==> config.mk <==
export PLATFORM = ihp-sg13g2
export DESIGN_NAME = pipe_stage_skid
export DESIGN_NICKNAME = d
export VERILOG_FILES = /design/src/rtl/pipe_stage_skid.sv
export SDC_FILE = /design/constraint.sdc
export NUM_CORES = 1
export LEC_CHECK = 0
export BUFFER_PORTS_ARGS = -buffer_cell sg13g2_buf_4
export CORE_ASPECT_RATIO = 2
export CORE_MARGIN = 20
export CORE_UTILIZATION = 51
export CTS_BUF_LIST = sg13g2_buf_4
export CTS_CLUSTER_SIZE = 8
export DETAILED_ROUTE_END_ITERATION = 8
export PLACE_DENSITY = 0.8
export REMOVE_ABC_BUFFERS = 1
export SYNTH_ARGS = -nofsm -noshare
export SYNTH_HDL_FRONTEND = slang
export SYNTH_SLANG_ARGS = --single-unit
==> constraint.sdc <==
create_clock -name Clk -period 1.09 [get_ports Clk]
set_input_delay 0.109 -clock Clk [delete_from_list [all_inputs] [get_ports Clk]]
set_output_delay 0.109 -clock Clk [all_outputs]
set_load 0.05 [all_outputs]
==> src/rtl/pipe_stage_skid.sv <==
// -----------------------------------------------------------------------------
// pipe_stage_skid
//
// Parametrised pipeline stage register with valid/ready flow control and a
// two-entry skid buffer. Carries one control bundle and one data bundle per
// instruction. Flush squashes everything held, for bubble insertion on a
// redirect. The control output is forced to zero whenever the stage holds no
// valid instruction, so an empty stage never asserts RegWrite/MemWrite/etc.
//
// Ports
//   Clk        clock, all state changes on the rising edge
//   Rst        synchronous active-high reset
//   Flush      synchronous squash of all held entries (and of any offered entry)
//   in_valid   upstream presents an instruction
//   in_ready   stage can accept (registered, a function of state only)
//   in_ctrl    upstream control bundle
//   in_data    upstream data bundle
//   out_valid  downstream entry valid
//   out_ready  downstream accepts
//   out_ctrl   control bundle, zero when out_valid is low
//   out_data   data bundle, holds its last value when out_valid is low
//   occupancy  number of entries held (0, 1 or 2)
// -----------------------------------------------------------------------------
module pipe_stage_skid #(
    parameter int DATA_W = 32,
    parameter int CTRL_W = 8
) (
    input  logic              Clk,
    input  logic              Rst,
    input  logic              Flush,
    input  logic              in_valid,
    output logic              in_ready,
    input  logic [CTRL_W-1:0] in_ctrl,
    input  logic [DATA_W-1:0] in_data,
    output logic              out_valid,
    input  logic              out_ready,
    output logic [CTRL_W-1:0] out_ctrl,
    output logic [DATA_W-1:0] out_data,
    output logic [1:0]        occupancy
);

    // Encoding equals the number of held entries, so occupancy is the state.
    typedef enum logic [1:0] {
        ST_EMPTY = 2'd0,
        ST_ONE   = 2'd1,
        ST_FULL  = 2'd2
    } state_t;

    state_t            r_state;
    state_t            w_state_next;

    logic              r_in_ready;
    logic              r_out_valid;
    logic [CTRL_W-1:0] r_main_ctrl;
    logic [DATA_W-1:0] r_main_data;
    logic [CTRL_W-1:0] r_skid_ctrl;
    logic [DATA_W-1:0] r_skid_data;

    logic              w_accept;
    logic              w_consume;
    logic              w_load_main_in;
    logic              w_load_main_skid;
    logic              w_load_skid;

    assign w_accept  = in_valid & r_in_ready;
    assign w_consume = r_out_valid & out_ready;

    // ---------------------------------------------------------------------
    // State register. in_ready and out_valid are kept as their own flops,
    // loaded from the next state, so neither output has any combinational
    // path from the handshake inputs.
    // ---------------------------------------------------------------------
    always_ff @(posedge Clk) begin
        if (Rst) begin
            r_state     <= ST_EMPTY;
            r_in_ready  <= 1'b1;
            r_out_valid <= 1'b0;
        end else begin
            r_state     <= w_state_next;
            r_in_ready  <= (w_state_next != ST_FULL);
            r_out_valid <= (w_state_next != ST_EMPTY);
        end
    end

    // ---------------------------------------------------------------------
    // Next state and register load enables.
    // ---------------------------------------------------------------------
    always_comb begin
        w_state_next     = r_state;
        w_load_main_in   = 1'b0;
        w_load_main_skid = 1'b0;
        w_load_skid      = 1'b0;

        case (r_state)
            ST_EMPTY: begin
                if (w_accept) begin
                    w_load_main_in = 1'b1;
                    w_state_next   = ST_ONE;
                end
            end
            ST_ONE: begin
                if (w_accept && w_consume) begin
                    w_load_main_in = 1'b1;
                end else if (w_consume) begin
                    w_state_next = ST_EMPTY;
                end else if (w_accept) begin
                    w_load_skid  = 1'b1;
                    w_state_next = ST_FULL;
                end
            end
            ST_FULL: begin
                // in_ready is low here, so nothing can be accepted.
                if (w_consume) begin
                    w_load_main_skid = 1'b1;
                    w_state_next     = ST_ONE;
                end
            end
            default: begin
                w_state_next = ST_EMPTY;
            end
        endcase

        // A flush drops everything, including an entry offered this cycle.
        // Loads are suppressed so out_data keeps the last held value.
        if (Flush) begin
            w_state_next     = ST_EMPTY;
            w_load_main_in   = 1'b0;
            w_load_main_skid = 1'b0;
            w_load_skid      = 1'b0;
        end
    end

    // ---------------------------------------------------------------------
    // Entry registers. Only reset clears them; flush leaves them alone.
    // ---------------------------------------------------------------------
    always_ff @(posedge Clk) begin
        if (Rst) begin
            r_main_ctrl <= '0;
            r_main_data <= '0;
            r_skid_ctrl <= '0;
            r_skid_data <= '0;
        end else begin
            if (w_load_main_in) begin
                r_main_ctrl <= in_ctrl;
                r_main_data <= in_data;
            end else if (w_load_main_skid) begin
                r_main_ctrl <= r_skid_ctrl;
                r_main_data <= r_skid_data;
            end
            if (w_load_skid) begin
                r_skid_ctrl <= in_ctrl;
                r_skid_data <= in_data;
            end
        end
    end

    assign in_ready  = r_in_ready;
    assign out_valid = r_out_valid;
    assign out_ctrl  = r_out_valid ? r_main_ctrl : '0;
    assign out_data  = r_main_data;
    assign occupancy = r_state;

endmodule

==> metrics <==
Slew @ Worst Pin 0.269 ns; crit-path max cell delay 0.26 ns; Synth Instances 439; failing checks fanout limit, setup timing; post-DP HPWL 12,100 um; largest net degree at the start of global routing 17; layout cell share with drive strength beyond 1 43.1%; max-fanout violation count 1; Tapcells 0; Layout Nets 772; Clock transition at path regs 0.05 ns; vias in the first global route roughly 4,000; Starting Density a little over half; CTS Buf Count 17; Top FF cell, synth dfrbpq_1; P&R area growth vs syn 68.1%; average wire per standard cell 31.3 um; root buffer cell buf_4; initial DRC count ~500; VDD IR max 8.36 mV; cell-internal power 5.43 mW; crit path max fanout 6; Reg area 4120 um2; Die W 124 um; # DRC 0; num rows between 40 and 50; Period minus WS final 1.40 ns; final worst setup slack -0.309 ns; Vias/cell roughly 6.3; post-synth cell types 23; Core Area around 14,000 um2; Seq/Total Area, Yosys between 50% and 60%; DR vias 4,640; first-pass GRT wire length 26,600 um; Sequential Power Share between 60% and 70%; Slew HR 89.3%; CTS tree done; clock group share of total power 20.1%; switch share 20.6%; I/O pin cnt 89; overall routed net length ~23,000 um; PortBufs 88; final hold vios 0; maximum clock frequency 715 MHz; PwrDens 560 nW/um2; critical path buffer and inverter count 3; Synth warnings 1; fill cell count 321; Max-cap violations 0; post-route ant nets 0; Die Y 209 um; CTS Sinks 84; Post-Synthesis Cell Area roughly 7300 um2; Layout Cells excl Fill 737; Yosys top cell by area dfrbpq_1; Final Cell Area roughly 12,000 um2; grt ovf 0; Placement Cell Area 9520 um2; top cells by area, synth dfrbpq_1 57%, nand2_1 12%, a21oi_1 11%, a221oi_1 7.2%, inv_1 3.0%; syn avg cell area 16.6 um2; max-slew violation count 0; critical path required time 1.20 ns; Final Cycle Share 128%; status complete, but fails checks; die area 26,000 um2; crit end category register; Total GRT Usage 9.13%; Post-synth top cells 119 x nand2_1, 88 x a21oi_1, 84 x dfrbpq_1; CP max stage cell a221oi_1; critical path type reg -> reg; worst hold path type in -> reg; top cell type's share of synthesized area a little under three fifths; synthesis-stage register bit count 84; Antenna Cells 0; dpl cells 645; final setup vio count 80; Worst-Skew Late Latency 0.30 ns; initial antenna violation count 0; Startpoint Class register; gp weighted congestion around 0.54; Tot Pwr 6.84 mW; RSZ-0062 raised after global routing true; most frequent cell after synthesis nand2_1; area of the multi-input gates around 3200 um2; net switching power 1.41 mW; CP delay by family, top compound AO/OA/AOI/OAI gates; H-tree Lvls 4; combinational power share between 10% and 20%; Pleak 239 nW; crit-path cells nand3b_1, buf_1, a21oi_2, a21oi_2, buf_4, buf_1, a21oi_1, a221oi_1; Worst Skew 0.00783 ns; CTS max path bufs 2; Critical Path AT about 1.5 ns; TritonRoute pass-1 iters 5
-- cell type report --
cell class	count	area share, %
sequential	84	33.7
clock buffer	17	2.02
clock inverter	12	0.534
tie	84	4.99
inverter	40	1.78
timing repair buffer	222	31.0
multi-input combinational	278	26.0
-- cells by family (layout without fill, tap and decap cells) --
group / count (synthesis) / in the layout / share of synthesized area (%)
compound gates: 131 / 131 / 19.1
xor+xnor: 1 / 1 / 0.200
buf+inv: 76 / 291 / 8.63
flops: 84 / 84 / 56.6
other cells: 1 / 84 / 0.0998
simple gates: 146 / 146 / 15.4
-- worst reg2reg max path, stage delays in order, from the launching register on --
cell,delay [ns]
dfrbpq_2,0.20
nand3b_1,0.11
buf_1,0.10
a21oi_2,0.05
a21oi_2,0.14
buf_4,0.17
buf_1,0.13
a21oi_1,0.06
a221oi_1,0.26
-- power by group through the flow --
stage | Sequential (mW) | Combinational (mW) | Clock, mW
after floorplan | 4.53 | 0.216 | 0
after global placement | 4.40 | 0.713 | 0
after detailed placement | 4.40 | 0.726 | 0
after CTS | 4.35 | 0.891 | 1.34
after global routing | 4.36 | 1.16 | 1.50
final | 4.36 | 1.11 | 1.38
-- path summary, 6_finish.rpt --
kind | startpoint | end | slack, ns | depth (start not counted)
setup reg to reg | occupancy[1] | out_data[22] | -0.31 | 8
hold / removal | Flush | out_valid | 0.07 | 3
hold reg to reg | r_skid_ctrl[6] | r_skid_ctrl[6] | 0.31 | 2
setup / recovery | occupancy[1] | out_data[22] | -0.31 | 8
-- per-stage QoR --
stage                     TNS (ns)  worst slack [ns]  util [%]  hold slack, ns
after global routing        -15.63            -0.336      89.6          0.0342
after detailed placement     -1.69            -0.123      69.7           0.279
after global placement      -0.189           -0.0243      69.7           0.277
final                       -11.47            -0.309      89.6          0.0732
after CTS                    -1.64           -0.0788      81.0          0.0328
after floorplan             -73.94             -1.31         -           0.162
-- layer usage --
| layer | GRT usage (%) | routed length (um) | up-vias |
|---|---|---|---|
| Metal1 | - | - | 2069 |
| Metal3 | 11.2 | 7940 | 309 |
| Metal4 | 0.159 | 1930 | 6 |
| Metal2 | 27.2 | 13200 | 2256 |
| Metal5 | 0 | 24 | - |
-- cell usage in the layout, fill, tap and decap left out, types with 11 or more instances in the layout --
master and n:
dfrbpq_1 83, nand2_2 89, and2_1 11, a21oi_2 60
buf_4 108, buf_16 18, a21oi_1 28, inv_1 52
dlygate4sd3_1 41, buf_2 11, buf_8 27, buf_1 34
tiehi 84, nand2_1 32, a221oi_1 36
-- state kept, by name, indices dropped and copies added (netlist names) --
register and count:
out_data 32, r_skid_data 32, r_main_ctrl 8, r_skid_ctrl 8
occupancy 2, in_ready 1, out_valid 1
-- repair_timing --
item,CTS,global route
resized for setup,63,172
hold endpoints to repair,42,0
setup buffers,9,17
endpoints found under the setup margin,60,89
pin swaps,32,82
hold buffers,41,0
Power figures use the tool's default switching activity.
